### src/rtl/id_ex_stage_pkg.sv
// Shared definitions for the ID/EX pipeline stage: ALU op codes, operand selects
// and forwarding-source encoding.
package id_ex_stage_pkg;

    localparam logic [3:0] ALU_ADD   = 4'b0000;
    localparam logic [3:0] ALU_SUB   = 4'b0001;
    localparam logic [3:0] ALU_SLT   = 4'b0010;
    localparam logic [3:0] ALU_SLTU  = 4'b0011;
    localparam logic [3:0] ALU_XOR   = 4'b0100;
    localparam logic [3:0] ALU_OR    = 4'b0101;
    localparam logic [3:0] ALU_AND   = 4'b0110;
    localparam logic [3:0] ALU_SLL   = 4'b0111;
    localparam logic [3:0] ALU_SRL   = 4'b1000;
    localparam logic [3:0] ALU_SRA   = 4'b1001;
    localparam logic [3:0] ALU_AUIPC = 4'b1110;
    localparam logic [3:0] ALU_LUI   = 4'b1111;

    localparam logic OPA_RS1 = 1'b0;
    localparam logic OPA_PC  = 1'b1;
    localparam logic OPB_RS2 = 1'b0;
    localparam logic OPB_IMM = 1'b1;

    typedef enum logic [1:0] {
        FWD_REG = 2'd0,
        FWD_MEM = 2'd1,
        FWD_WB  = 2'd2
    } fwd_src_e;

    // A later stage supplies a source only if it writes a nonzero matching index.
    function automatic logic src_hit(input logic wren, input logic [4:0] rd,
                                     input logic [4:0] rs);
        return wren && (rd != 5'd0) && (rd == rs);
    endfunction

endpackage

### src/rtl/fwd_unit.sv
// Operand forwarding mux for one source register: EX/MEM beats MEM/WB beats
// the value captured from the register file.
module fwd_unit
    import id_ex_stage_pkg::*;
#(
    parameter int unsigned XLEN   = 32,
    parameter bit          FWD_EN = 1'b1
) (
    input  logic [4:0]      src_addr,
    input  logic [XLEN-1:0] reg_data,
    input  logic            mem_wren,
    input  logic [4:0]      mem_addr,
    input  logic [XLEN-1:0] mem_data,
    input  logic            wb_wren,
    input  logic [4:0]      wb_addr,
    input  logic [XLEN-1:0] wb_data,
    output logic [XLEN-1:0] fwd_data
);

    fwd_src_e src;

    always_comb begin
        src = FWD_REG;
        if (FWD_EN && src_hit(mem_wren, mem_addr, src_addr)) begin
            src = FWD_MEM;
        end else if (FWD_EN && src_hit(wb_wren, wb_addr, src_addr)) begin
            src = FWD_WB;
        end
    end

    always_comb begin
        unique case (src)
            FWD_MEM: fwd_data = mem_data;
            FWD_WB:  fwd_data = wb_data;
            default: fwd_data = reg_data;
        endcase
    end

endmodule

### src/rtl/id_ex_stage.sv
// ID/EX pipeline register with load-use hazard detection, WB write-through on
// capture and EX-side operand forwarding.
module id_ex_stage
    import id_ex_stage_pkg::*;
#(
    parameter int unsigned XLEN   = 32,
    parameter bit          FWD_EN = 1'b1
) (
    input  logic            i_clk,
    input  logic            i_rst_n,
    input  logic            i_id_valid,
    input  logic [XLEN-1:0] i_id_pc,
    input  logic [XLEN-1:0] i_id_rs1_data,
    input  logic [XLEN-1:0] i_id_rs2_data,
    input  logic [XLEN-1:0] i_id_imm,
    input  logic [4:0]      i_id_rs1_addr,
    input  logic [4:0]      i_id_rs2_addr,
    input  logic [4:0]      i_id_rd_addr,
    input  logic [3:0]      i_id_alu_op,
    input  logic            i_id_opa_sel,
    input  logic            i_id_opb_sel,
    input  logic            i_id_rd_wren,
    input  logic            i_id_mem_rden,
    input  logic            i_stall,
    input  logic            i_flush,
    input  logic [4:0]      i_mem_rd_addr,
    input  logic            i_mem_rd_wren,
    input  logic [XLEN-1:0] i_mem_alu_data,
    input  logic [4:0]      i_wb_rd_addr,
    input  logic            i_wb_rd_wren,
    input  logic [XLEN-1:0] i_wb_data,
    output logic [XLEN-1:0] o_operand_a,
    output logic [XLEN-1:0] o_operand_b,
    output logic [3:0]      o_alu_op,
    output logic            o_ex_valid,
    output logic [XLEN-1:0] o_ex_pc,
    output logic [4:0]      o_ex_rd_addr,
    output logic            o_ex_rd_wren,
    output logic            o_ex_mem_rden,
    output logic [XLEN-1:0] o_ex_store_data,
    output logic            o_load_use
);

    typedef struct packed {
        logic            valid;
        logic [XLEN-1:0] pc;
        logic [XLEN-1:0] rs1_data;
        logic [XLEN-1:0] rs2_data;
        logic [XLEN-1:0] imm;
        logic [4:0]      rs1_addr;
        logic [4:0]      rs2_addr;
        logic [4:0]      rd_addr;
        logic [3:0]      alu_op;
        logic            opa_sel;
        logic            opb_sel;
        logic            rd_wren;
        logic            mem_rden;
    } ex_reg_t;

    ex_reg_t         ex_d, ex_q;
    logic            is_store, rs1_used, rs2_used, load_use;
    logic            bubble, load_en;
    logic [XLEN-1:0] rs1_cap, rs2_cap, rs1_fwd, rs2_fwd;

    // Stores read rs2 as data even though operand b selects the immediate.
    assign is_store = !i_id_rd_wren && (i_id_alu_op == ALU_ADD);
    assign rs1_used = (i_id_opa_sel == OPA_RS1);
    assign rs2_used = (i_id_opb_sel == OPB_RS2) || is_store;
    assign load_use = ex_q.valid && ex_q.mem_rden && (ex_q.rd_addr != 5'd0) && i_id_valid &&
                      ((rs1_used && (ex_q.rd_addr == i_id_rs1_addr)) ||
                       (rs2_used && (ex_q.rd_addr == i_id_rs2_addr)));

    assign rs1_cap = (FWD_EN && src_hit(i_wb_rd_wren, i_wb_rd_addr, i_id_rs1_addr)) ?
                     i_wb_data : i_id_rs1_data;
    assign rs2_cap = (FWD_EN && src_hit(i_wb_rd_wren, i_wb_rd_addr, i_id_rs2_addr)) ?
                     i_wb_data : i_id_rs2_data;

    // Flush overrides stall; load-use and empty ID only bubble when not stalled.
    assign load_en = i_flush || !i_stall;
    assign bubble  = i_flush || load_use || !i_id_valid;

    always_comb begin
        ex_d = '0;
        if (!bubble) begin
            ex_d.valid    = 1'b1;
            ex_d.pc       = i_id_pc;
            ex_d.rs1_data = rs1_cap;
            ex_d.rs2_data = rs2_cap;
            ex_d.imm      = i_id_imm;
            ex_d.rs1_addr = i_id_rs1_addr;
            ex_d.rs2_addr = i_id_rs2_addr;
            ex_d.rd_addr  = i_id_rd_addr;
            ex_d.alu_op   = i_id_alu_op;
            ex_d.opa_sel  = i_id_opa_sel;
            ex_d.opb_sel  = i_id_opb_sel;
            ex_d.rd_wren  = i_id_rd_wren;
            ex_d.mem_rden = i_id_mem_rden;
        end
    end

    always_ff @(posedge i_clk or negedge i_rst_n) begin
        if (!i_rst_n) begin
            ex_q <= '0;
        end else if (load_en) begin
            ex_q <= ex_d;
        end
    end

    fwd_unit #(.XLEN(XLEN), .FWD_EN(FWD_EN)) u_fwd_rs1 (
        .src_addr (ex_q.rs1_addr),
        .reg_data (ex_q.rs1_data),
        .mem_wren (i_mem_rd_wren),
        .mem_addr (i_mem_rd_addr),
        .mem_data (i_mem_alu_data),
        .wb_wren  (i_wb_rd_wren),
        .wb_addr  (i_wb_rd_addr),
        .wb_data  (i_wb_data),
        .fwd_data (rs1_fwd)
    );

    fwd_unit #(.XLEN(XLEN), .FWD_EN(FWD_EN)) u_fwd_rs2 (
        .src_addr (ex_q.rs2_addr),
        .reg_data (ex_q.rs2_data),
        .mem_wren (i_mem_rd_wren),
        .mem_addr (i_mem_rd_addr),
        .mem_data (i_mem_alu_data),
        .wb_wren  (i_wb_rd_wren),
        .wb_addr  (i_wb_rd_addr),
        .wb_data  (i_wb_data),
        .fwd_data (rs2_fwd)
    );

    assign o_operand_a     = (ex_q.opa_sel == OPA_PC) ? ex_q.pc : rs1_fwd;
    assign o_operand_b     = (ex_q.opb_sel == OPB_IMM) ? ex_q.imm : rs2_fwd;
    assign o_ex_store_data = rs2_fwd;
    assign o_alu_op        = ex_q.alu_op;
    assign o_ex_valid      = ex_q.valid;
    assign o_ex_pc         = ex_q.pc;
    assign o_ex_rd_addr    = ex_q.rd_addr;
    assign o_ex_rd_wren    = ex_q.valid && ex_q.rd_wren;
    assign o_ex_mem_rden   = ex_q.valid && ex_q.mem_rden;
    assign o_load_use      = load_use;

endmodule

### config.mk
export PLATFORM = ihp-sg13g2
export DESIGN_NAME = id_ex_stage
export DESIGN_NICKNAME = d
export VERILOG_FILES = /design/src/rtl/id_ex_stage_pkg.sv /design/src/rtl/fwd_unit.sv /design/src/rtl/id_ex_stage.sv
export SDC_FILE = /design/constraint.sdc
export NUM_CORES = 1
export LEC_CHECK = 0
export ABC_AREA = 1
export ABC_CLOCK_PERIOD_IN_PS = 1100
export BUFFER_PORTS_ARGS = -buffer_cell sg13g2_buf_4
export CAP_MARGIN = 20
export CORE_UTILIZATION = 49
export DETAILED_ROUTE_END_ITERATION = 10
export HOLD_SLACK_MARGIN = 0.1
export PLACE_DENSITY = 0.8
export SYNTH_ARGS = -nofsm -noshare
export SYNTH_HDL_FRONTEND = slang
export SYNTH_SLANG_ARGS = --single-unit
### constraint.sdc
create_clock -name i_clk -period 1.1 [get_ports i_clk]
set_input_delay 0 -clock i_clk [delete_from_list [all_inputs] [get_ports i_clk]]
set_output_delay 0 -clock i_clk [all_outputs]
set_load 0.01 [all_outputs]
==> summary.md, run 1 <==
| Metric | Value |
|---|---|
| Status | complete, but fails checks |
| Failing checks | max-fanout violations, negative setup slack |
| TritonCTS Buffers | between 40 and 50 |
| Slowest-stage cell, CP | dfrbpq_2 |
| Setup crit start kind | flip-flop |
| Most common cell in the synthesized netlist | nand2_1 |
| DRT antenna net count | 0 |
| Synth area leader | dfrbpq_1 |
| Initial Utilization | around 50% |
| Clock Pin Slew Worst Setup and Hold Paths | 30 ps |
| Post-Synthesis Net Count | ~1.8k |
| Crit path largest cell delay | approximately 200 ps |
| HP Class | primary input to flip-flop |
| RePlAce Congestion | around 0.6 |
| R2r worst-path depth | 12 |
| Die H | between 200 and 250 um |
| Vias | 15.09k |
| Library cells used by synthesis | 26 |
| Post-placement cell area | between 20000 and 30000 um^2 |
| Fillers | 1192 |
| Power density over the cells | 515.1 nW/um^2 |
| Register area share after synthesis | 38.32% |
| Leak | about 0.79 uW |
| DR iter-0 viols | around 1.7k |
| Post-Synthesis Cells | about 1.5k |
| Hold endpoint | ex_q[3]$_DFFE_PN0P_ |
| Hold path startpoint | i_stall |
| Top FF cell, synth | dfrbpq_1 |
| Worst setup path class | flip-flop to primary output |
| WHS Path Cells | 6 |
| DRC Markers | 0 |
| Fin. max-slew vios | 0 |
| Diode count | 0 |
| Vias in the first global route | between 10k and 15k |
| Root Buffer | buf_8 |
| Layout Utilization | between 80% and 90% |
| Hpwl dp | 52740 um |
| Final Net Count | about 2.6k |
| Gr ovfl total | 0 |
| Final hold violation count | 0 |
| Port Buffers | about 370 |
| Flops & latches, synth | between 150 and 200 |
| Clk Latency, worst-skew pair | 370 ps |
| Setup Viol. Count Final | approximately 250 |
| Synth Cell Area | a little under 20000 um^2 |
| Final Cycle Share | 157.6% |
| Commonest cells in the netlist | 449 x nand2_1, 318 x nand3_1, 152 x dfrbpq_1, 127 x nor2_1, 90 x buf_1 |
| Overall Global Routing Usage | 18.06% |
| Area contributors post-synth | dfrbpq_1 38%, nand2_1 17%, nand3_1 15% |
| Non-Filler Cell Area, Final | between 30000 and 40000 um^2 |
| Vias per Instance | 6.436 |
| Max_cap viols | 0 |
| CP most frequent cell | nor2_2 |
| Critical Path AT | between 1500 and 2000 ps |
| # IOs | 373 |
| Htree depth | 5 |
| Worst clock skew | between 7 and 8 ps |
| Setup WS pre-CTS | -234.4 ps |
| CTS sink cnt | about 150 |
| Layout cell share with drive strength beyond 1 | between 30 and 40% |
| CTS Buffer Depth | 3 |
| Cell Chain, Critical Path | xor2_1 > nor2_1 > nand4_1 > buf_4 > buf_8 > nand2_2 > buf_8 > buf_16 > nor2_2 > nor2_2 > nor2_2 > buf_4 |
| Setup crit end kind | primary output |
| Core ar. | slightly below 40000 um^2 |
| R2R setup slack | -320 ps |
| Syn. warnings | 1 |
| R2R Path Start | o_ex_rd_addr[1]$_DFFE_PN0P_ |
| Max_slew headroom | between 80% and 90% |
| Mean post-synth cell area | between 10 and 15 um^2 |
| CTS tree | built |
| Largest net degree at the start of global routing | 17 |
| Slew @ Worst Pin | approximately 300 ps |
| Req. time, crit path | about 1100 ps |
| Worst flop-to-flop path endpoint | ex_q[28]$_DFFE_PN0P_ |
| First-pass GRT wire length | ~110000 um |
| Peak supply drop | about 23 mV |
| DIE AREA | approximately 55000 um^2 |
| Routed WL per cell | 34.58 um |
| Die width | ~230 um |
| Synth top area share | a little under two fifths |
| Post-Layout Cell Count | 2344 |
| Max-fanout violation count | 1 |
| CP max FO | 7 |
| Tmin final | about 1700 ps |
| FMAX | 0.5769 GHz |
| Count of standard-cell rows | 52 |
| WL final | between 80000 and 90000 um |
| RSZ-0062 raised after global routing | true |
| First-pass DRT Iterations | 5 |
| Setup TNS | -80680 ps |
| Synthesis-to-finish area growth | 72.75% |
| Placed cell count | around 2k |
| Setup WS post-layout | -633.3 ps |
| Initial antenna violation count | 0 |
| Num tapcells | 0 |
==> layout by cell type, fill, tap and decap left out, types with 29 or more instances in the layout <==
cell	instances
nand2_2	76
nor2_1	58
nor2_2	69
buf_8	136
buf_4	388
nand2_1	435
buf_16	41
buf_1	187
nand3_1	318
dfrbpq_1	138
nor2b_1	65
inv_1	46
o21ai_1	64
dlygate4sd3_1	196
buf_2	29
==> critical path, delay by kind of cell, from the launching register on <==
family,cells,cell delay [ps]
buffers and inverters,5,520
and+or+nand+nor,6,520
DFF,1,200
xor gates and xnor gates,1,110
==> repair_timing <==
| action | in CTS | in global routing |
|---|---|---|
| cloned | 0 | 0 |
| setup buffers | 14 | 34 |
| pin swaps | 52 | 64 |
| setup endpoints to repair | 248 | 249 |
| gates resized for setup | 118 | 175 |
| endpoints found under the hold margin | 170 | 11 |
| hold buffers | 197 | 1 |
==> layer usage <==
metal | vias up | track usage [%] | wire length (um)
Metal1 | 6633 | - | -
Metal5 | - | 0.1523 | 454
Metal2 | 7017 | 48.57 | 39210
Metal4 | 50 | 3.575 | 12280
Metal3 | 1387 | 23.08 | 29110
==> report_power, final <==
group | total (uW) | switching, uW | internal [uW]
logic | 3030 | 1330 | 1700
registers | 7860 | 105 | 7750
clock network | 6410 | 2070 | 4330
==> how the worst max path moves through the flow <==
stage	from	endpoint	cells past startpoint
after detailed placement	i_wb_rd_addr[3]	ex_q[64]$_DFFE_PN0P_	13
final	ex_q[21]$_DFFE_PN0P_	o_operand_a[6]	12
after global placement	ex_q[18]$_DFFE_PN0P_	o_operand_a[24]	12
after global routing	ex_q[21]$_DFFE_PN0P_	o_operand_a[6]	12
after CTS	ex_q[19]$_DFFE_PN0P_	o_operand_a[24]	12
after floorplan	o_ex_rd_addr[1]$_DFFE_PN0P_	o_ex_valid$_DFFE_PN0P_	10
==> final cells by class <==
class	count	area [um^2]	share of cell area (%)
clock buffers	49	1504	4.480
flip-flops and latches	152	7472	22.26
clock inverters	8	43.55	0.1297
multi-input cells	1165	10290	30.64
repair buffers	928	14020	41.75
inverters	42	250.4	0.7458
==> cell families (layout without fill, tap and decap cells) <==
group	count (synthesis)	count (layout)	synth area share, %
buf+inv	203	1027	10.86
simple gates	1063	1063	45.01
flops	152	152	38.32
xor+xnor	37	37	2.764
compound gates	65	65	3.053
==> metrics by stage <==
| stage | power (uW) | hold slack (ps) |
|---|---|---|
| 6_report | 17290 | 157.5 |
| 3_5_place_dp | 10060 | 169.6 |
| 5_1_grt | 17670 | 142.0 |
| 2_1_floorplan | 8719 | 97.01 |
| 3_3_place_gp | 10020 | 167.6 |
| 4_1_cts | 16940 | 95.53 |
==> sequential cells by signal, indices dropped and copies added (netlist names) <==
name          cells
o_ex_valid        1
o_ex_pc          32
o_alu_op          4
ex_q            110
o_ex_rd_addr      5
(Power assumes the default switching activity.)
==> run 2, diff against run 1 <==
--- a/config.mk
+++ b/config.mk
@@ -7,7 +7,7 @@
 export LEC_CHECK = 0
 export ABC_AREA = 1
 export ABC_CLOCK_PERIOD_IN_PS = 1100
-export BUFFER_PORTS_ARGS = -buffer_cell sg13g2_buf_4
+export BUFFER_PORTS_ARGS = -buffer_cell sg13g2_buf_2
 export CAP_MARGIN = 20
 export CORE_UTILIZATION = 49
 export DETAILED_ROUTE_END_ITERATION = 10
==> run 2 against run 1 <==
  * The flow still finishes with violations (max-fanout violations, negative setup slack)
  * First-iteration DRC count grew 25%
  * Clock-buffer cell count is the same
  * Core utilization shrank 1.9 points
  * Sequential power is essentially flat
  * Die area is the same
  * Total power shrank 1.6%
  * Sequential cell count is the same
  * Final cell count grew 0.81%
  * Routed wire length grew 4.8%
  * Hold slack gained 17 ps
  * Critical path depth shrank 1
  * Clock skew grew 3.1 ps
  * Highest routed layer unchanged
==> summary.md, run 2 (synthesized netlist as in run 1, its figures left out) <==
| Metric | Value |
|---|---|
| Largest net degree at the start of global routing | 17 (unchanged) |
| First-pass GRT wire length | 109800 um (was 111500 um) |
| Logic pwr share | 15.9% (was 17.5%) |
| Hold Slack | 174.6 ps (was 157.5 ps) |
| Sw Share | 20.90% (was 20.30%) |
| Final Cycle Share | 163.0% (was 157.6%) |
| Crit-path leading delay family | buffers and inverters (was simple AND/OR/NAND/NOR gates) |
| Clk Latency, worst-skew pair | 370 ps (about the same) |
| First-pass DRT Iterations | 6 (was 5) |
| Fillers | 1196 (was 1192) |
| Critical path buffers and inverters | 5 (unchanged) |
| Non-Filler Cell Area, Final | 32840 um^2 (was 33570 um^2) |
| Cell Chain, Critical Path | xnor2_1 > nand2_2 > nor2b_2 > nand3_1 > buf_8 > buf_16 > buf_4 > nand3_1 > nand3_1 > buf_1 > buf_2 (was xor2_1 > nor2_1 > nand4_1 > buf_4 > buf_8 > nand2_2 > buf_8 > buf_16 > nor2_2 > nor2_2 > nor2_2 > buf_4) |
| TritonCTS Buffers | 49 (unchanged) |
| Fin. max-slew vios | 0 (unchanged) |
| WL final | 84900 um (was 81050 um) |
| Synthesis-to-finish area growth | 69.00% (was 72.75%) |
| Slew @ Worst Pin | 271.1 ps (was 302.3 ps) |
| RSZ-0062 raised after global routing | true (unchanged) |
| Num tapcells | 0 (unchanged) |
| Final hold violation count | 0 (unchanged) |
| CP most frequent cell | nand3_1 (was nor2_2) |
| Htree depth | 5 (unchanged) |
| Clock Pin Slew Worst Setup and Hold Paths | 30 ps (about the same) |
| Slowest-stage cell, CP | dfrbpq_2 (unchanged) |
| Most frequent cells in the layout | 427 x nand2_1, 401 x buf_2, 318 x nand3_1 (was 435 x nand2_1, 388 x buf_4, 318 x nand3_1) |
| Most common cell after layout, fill and taps aside | nand2_1 (unchanged) |
| Root Buffer | buf_8 (unchanged) |
| DR iter-0 viols | 2147 (was 1714) |
| Count of standard-cell rows | 52 (unchanged) |
| Initial antenna violation count | 0 (unchanged) |
| Tmin final | 1793 ps (was 1733 ps) |
| HP Class | primary input to flip-flop (unchanged) |
| Final Net Count | 2589 (was 2570) |
| Vias in the first global route | 13.93k (was 13.91k) |
| Worst clock skew | 10.19 ps (was 7.140 ps) |
| Worst setup path class | flip-flop to primary output (unchanged) |
| # IOs | 373 (unchanged) |
| FMAX | 0.5578 GHz (was 0.5769 GHz) |
| Critical Path AT | 1790 ps (was 1730 ps) |
| Die H | 234.2 um (unchanged) |
| Post-placement cell area | 24260 um^2 (was 26390 um^2) |
| Sw power | 3556 uW (was 3510 uW) |
| Max_cap viols | 0 (unchanged) |
| Layout Utilization | 84.09% (was 85.95%) |
| Req. time, crit path | 1100 ps (about the same) |
| Vias per Instance | 6.592 (was 6.436) |
| Crit path largest cell delay | 200 ps (about the same) |
| DRC Markers | 0 (unchanged) |
| Leak | 0.8139 uW (was 0.7903 uW) |
| Gr ovfl total | 0 (unchanged) |
| Setup WS pre-CTS | -380.4 ps (was -234.4 ps) |
| Routed WL per cell | 35.93 um (was 34.58 um) |
| Setup Viol. Count Final | 249 (unchanged) |
| Vias | 15.58k (was 15.09k) |
| CTS tree | built (unchanged) |
| Register with the most flip-flops | ex_q (unchanged) |
| Setup crit start kind | flip-flop (unchanged) |
| CTS Buffer Depth | 3 (unchanged) |
| Max-fanout violation count | 1 (unchanged) |
| Core ar. | 39060 um^2 (unchanged) |
| Power Internal | 13460 uW (was 13780 uW) |
| DRT antenna net count | 0 (unchanged) |
| CP max FO | 6 (was 7) |
| Sequential fraction of design power | 46.2% (was 45.4%) |
| Status | complete, but fails checks (unchanged) |
| Diode count | 0 (unchanged) |
| Hpwl dp | 50330 um (was 52740 um) |
| Port Buffers | 372 (unchanged) |
| Setup crit end kind | primary output (unchanged) |
| Peak supply drop | 42.41 mV (was 22.53 mV) |
| DIE AREA | 54830 um^2 (unchanged) |
| Clock power share | 37.9% (was 37.0%) |
| Initial Utilization | 49.75% (unchanged) |
| Max_slew headroom | 89.19% (was 87.94%) |
| Die width | 234.2 um (unchanged) |
| CTS sink cnt | 152 (unchanged) |
| Power density over the cells | 518.1 nW/um^2 (was 515.1 nW/um^2) |
| Setup WS post-layout | -692.8 ps (was -633.3 ps) |
| Layout cell share with drive strength beyond 1 | 36.27% (was 33.58%) |
| RePlAce Congestion | 0.5865 (was 0.5863) |
| Failing checks | max-fanout violations, negative setup slack (unchanged) |
| Overall Global Routing Usage | 17.76% (was 18.06%) |
| Max reg flops | 110 (unchanged) |
==> run 2: path summary, 6_finish.rpt <==
path / start / endpoint / slack [ps] / cells after the start
max: ex_q[16]$_DFFE_PN0P_ / o_ex_store_data[3] / -690 / 11
min: i_id_imm[12] / ex_q[35]$_DFFE_PN0P_ / 170 / 4
min in group asynchronous: i_rst_n / o_alu_op[3]$_DFFE_PN0P_ / 260 / 2
max in group asynchronous: i_rst_n / ex_q[75]$_DFFE_PN0P_ / 390 / 4
max reg2reg: o_ex_rd_addr[4]$_DFFE_PN0P_ / ex_q[21]$_DFFE_PN0P_ / -390 / 13
min reg2reg: ex_q[35]$_DFFE_PN0P_ / ex_q[35]$_DFFE_PN0P_ / 290 / 2
==> run 2: tightest hold or removal path: cells and delay by family <==
kind / cells / cell delay (ps)
buf+inv: 2 / 440
simple gates: 2 / 80
==> run 2: cell type report <==
| class | count | area, um^2 | area share, % |
|---|---|---|---|
| clock buffers | 49 | 1504 | 4.580 |
| multi-input cells | 1165 | 10450 | 31.81 |
| inverters | 42 | 254.0 | 0.7734 |
| flip-flops and latches | 152 | 7472 | 22.75 |
| clock inverters | 8 | 43.55 | 0.1326 |
| repair buffers | 947 | 13120 | 39.95 |
==> run 2: metrics by stage <==
stage               power [uW]  instances  TNS, ps
global route             17400       2363  -111750
global placement          9685       2048   -16980
floorplan                 8719       1520        0
CTS                      16550       2328   -83360
finish                   17020       2363   -95860
detailed placement        9724       2050   -31230
==> run 2: timing repair <==
item | 4_1_cts | 5_1_grt
hold buffers | 194 | 0
setup buffers | 35 | 49
setup endpoints to repair | 240 | 249
gates resized for setup | 248 | 186
hold endpoints to repair | 170 | 0
pin swaps | 62 | 101
==> run 2: power by group through the flow <==
stage / combinational (uW) / sequential (uW) / clock (uW)
after CTS: 2370 / 7840 / 6340
after global placement: 1790 / 7890 / 0
final: 2710 / 7860 / 6450
after detailed placement: 1830 / 7900 / 0
after global routing: 2830 / 7870 / 6710
after floorplan: 849 / 7870 / 0
==> run 2: layer usage <==
layer	global-route usage [%]	wire length [um]
Metal2	46.33	39430
Metal4	4.235	14650
Metal3	23.41	30490
Metal5	0	327
==> run 3, diff against run 2 <==
--- a/config.mk
+++ b/config.mk
@@ -12,7 +12,7 @@
 export CORE_UTILIZATION = 49
 export DETAILED_ROUTE_END_ITERATION = 10
 export HOLD_SLACK_MARGIN = 0.1
-export PLACE_DENSITY = 0.8
+export PLACE_DENSITY = 0.82
 export SYNTH_ARGS = -nofsm -noshare
 export SYNTH_HDL_FRONTEND = slang
 export SYNTH_SLANG_ARGS = --single-unit
==> run 3 against run 2 <==
  * The run still ends with max-fanout violations, negative setup slack unresolved
  * Core utilization down 1.7 points
  * Clock power down 0.9%
  * Maximum frequency down 3.0%
  * Final area down 2.0%
  * Sequential power about the same
  * Via count down 1.6%
  * Hold slack worse by 4.8 ps
  * Die area unchanged
  * Routed wire length down 3.5%
  * Clock-buffer cell count unchanged
==> summary.md, run 3 (synthesized netlist as in run 1, its figures left out) <==
| Metric | Value |
|---|---|
| Setup WS post-layout | -747.6 ps (was -692.8 ps) |
| Worst clock skew | 9.333 ps (was 10.19 ps) |
| DRT antenna net count | 0 (unchanged) |
| Fin. max-slew vios | 0 (unchanged) |
| CTS Buffer Depth | 3 (unchanged) |
| Sw Share | 20.51% (was 20.90%) |
| Leak | 0.8295 uW (was 0.8139 uW) |
| Max_cap viols | 0 (unchanged) |
| Tmin final | 1848 ps (was 1793 ps) |
| Wire length on Metal4 | 12950 um (was 14650 um) |
| Final Net Count | 2559 (was 2589) |
| Setup WS pre-CTS | -283.6 ps (was -380.4 ps) |
| CP max FO | 8 (was 6) |
| Sw power | 3469 uW (was 3556 uW) |
| Die width | 234.2 um (unchanged) |
| Post-Layout Cell Count | 2333 (was 2363) |
| Largest net degree at the start of global routing | 17 (unchanged) |
| First-pass GRT wire length | 111800 um (was 109800 um) |
| Metal3 wire length | 29650 um (was 30490 um) |
| Gr ovfl total | 0 (unchanged) |
| Final Cycle Share | 168.0% (was 163.0%) |
| Most frequent cells in the layout | 430 x nand2_1, 406 x buf_2, 318 x nand3_1 (was 427 x nand2_1, 401 x buf_2, 318 x nand3_1) |
| Count of standard-cell rows | 52 (unchanged) |
| Root Buffer | buf_8 (unchanged) |
| Core ar. | 39060 um^2 (unchanged) |
| Worst setup path class | flip-flop to primary output (unchanged) |
| Synthesis-to-finish area growth | 65.59% (was 69.00%) |
| HP Class | primary input to flip-flop (unchanged) |
| Register with the most flip-flops | ex_q (unchanged) |
| Failing checks | max-fanout violations, negative setup slack (unchanged) |
| Status | complete, but fails checks (unchanged) |
| Routed length on Metal2 | 38820 um (was 39430 um) |
| Max_slew headroom | 90.31% (was 89.19%) |
| Logic pwr share | 15.7% (was 15.9%) |
| Vias in the first global route | 14.14k (was 13.93k) |
| RePlAce Congestion | 0.5970 (was 0.5865) |
| First-pass DRT Iterations | 5 (was 6) |
| Num tapcells | 0 (unchanged) |
| Clock Pin Slew Worst Setup and Hold Paths | 30 ps (about the same) |
| Htree depth | 5 (unchanged) |
| Max-fanout violation count | 1 (unchanged) |
| Placed cell count | 2032 (was 2050) |
| FMAX | 0.5413 GHz (was 0.5578 GHz) |
| Slew @ Worst Pin | 243.0 ps (was 271.1 ps) |
| Vias | 15.33k (was 15.58k) |
| Overall Global Routing Usage | 18.09% (was 17.76%) |
| Most common cell after layout, fill and taps aside | nand2_1 (unchanged) |
| Vias per Instance | 6.571 (was 6.592) |
| DIE AREA | 54830 um^2 (unchanged) |
| Setup Viol. Count Final | 249 (unchanged) |
| Req. time, crit path | 1100 ps (about the same) |
| Layout Utilization | 82.39% (was 84.09%) |
| Critical Path AT | 1850 ps (was 1790 ps) |
| Initial Utilization | 49.75% (unchanged) |
| WL final | 81890 um (was 84900 um) |
| Die H | 234.2 um (unchanged) |
| Sequential fraction of design power | 46.5% (was 46.2%) |
| Initial antenna violation count | 0 (unchanged) |
| Power Internal | 13440 uW (was 13460 uW) |
| Peak supply drop | 16.52 mV (was 42.41 mV) |
| CTS sink cnt | 152 (unchanged) |
| Layout cell share with drive strength beyond 1 | 35.79% (was 36.27%) |
| TritonCTS Buffers | 49 (unchanged) |
| Setup crit start kind | flip-flop (unchanged) |
| R2R setup slack | -460 ps (was -390 ps) |
| Setup crit end kind | primary output (unchanged) |
| CTS tree | built (unchanged) |
| Hpwl dp | 50610 um (was 50330 um) |
| Final hold violation count | 0 (unchanged) |
| Max reg flops | 110 (unchanged) |
| Clock power share | 37.8% (was 37.9%) |
| RSZ-0062 raised after global routing | true (unchanged) |
| Diode count | 0 (unchanged) |
| DR iter-0 viols | 1967 (was 2147) |
| Power density over the cells | 525.4 nW/um^2 (was 518.1 nW/um^2) |
| # IOs | 373 (unchanged) |
| Routed WL per cell | 35.10 um (was 35.93 um) |
| Port Buffers | 372 (unchanged) |
| DRC Markers | 0 (unchanged) |
| Setup TNS | -114110 ps (was -95860 ps) |
| Clk Latency, worst-skew pair | 380 ps (was 370 ps) |
## run 3: cell count changes in the layout (fill, tap and decap cells not counted), sizes merged
| cell | delta |
|---|---|
| buf | -28 |
| dlygate4sd3 | -2 |
## run 3: final timing paths
| kind | startpoint | to | depth (start not counted) |
|---|---|---|---|
| max | ex_q[15]$_DFFE_PN0P_ | o_operand_b[2] | 10 |
| min | i_id_imm[11] | ex_q[34]$_DFFE_PN0P_ | 4 |
| max reg2reg | o_ex_rd_addr[2]$_DFFE_PN0P_ | ex_q[29]$_DFFE_PN0P_ | 12 |
| min reg2reg | ex_q[34]$_DFFE_PN0P_ | ex_q[34]$_DFFE_PN0P_ | 2 |
| max in group asynchronous | i_rst_n | ex_q[43]$_DFFE_PN0P_ | 4 |
| min in group asynchronous | i_rst_n | ex_q[118]$_DFFE_PN0P_ | 3 |
## run 3: layer usage
metal / GRT usage (%) / vias to the layer above / share of wire [%]
Metal4: 4.664 / 58 / 16
Metal5: 0.1713 / - / 0.58
Metal3: 23.39 / 1518 / 36
Metal2: 47.22 / 7161 / 47
Metal1: - / 6593 / -
## run 3: critical path: stages (launching register included)
cell and delay, ps:
dfrbpq_2 200, xnor2_1 170, nand3_1 180, nor3_2 220, buf_8 140, buf_8 80, nand3_1 150, nand3_1 130
nand2_2 70, nand2_2 50, buf_8 80
## run 3: layout make-up
| cell class | count | area (um^2) |
|---|---|---|
| fill | 1317 | 6880 |
| clock buffer | 49 | 1504 |
| inverter | 42 | 248.6 |
| multi-input combinational | 1165 | 10390 |
| timing repair buffer | 917 | 12530 |
| sequential | 152 | 7466 |
| clock inverter | 8 | 43.55 |
## run 3: power groups by stage
stage / Sequential (uW) / Clock (uW) / Combinational, uW
floorplan: 7870 / 0 / 849
global placement: 7890 / 0 / 1780
detailed placement: 7900 / 0 / 1820
CTS: 7840 / 6320 / 2350
global route: 7860 / 6630 / 2800
finish: 7860 / 6390 / 2660
## run 3: timing repair
item	CTS	global route
setup endpoints to repair	247	249
hold buffers	192	0
pin swaps	64	85
setup buffers	28	32
hold endpoints to repair	162	0
resized for setup	224	143
## run 3: stage by stage
step                hold slack, ps  total power [uW]  instance area, um^2
detailed placement           170.7              9715                24190
finish                       169.8             16910                32180
floorplan                    97.01              8719                19430
global route                 134.7             17300                32180
global placement             166.3              9672                24170
CTS                          138.7             16520                31080
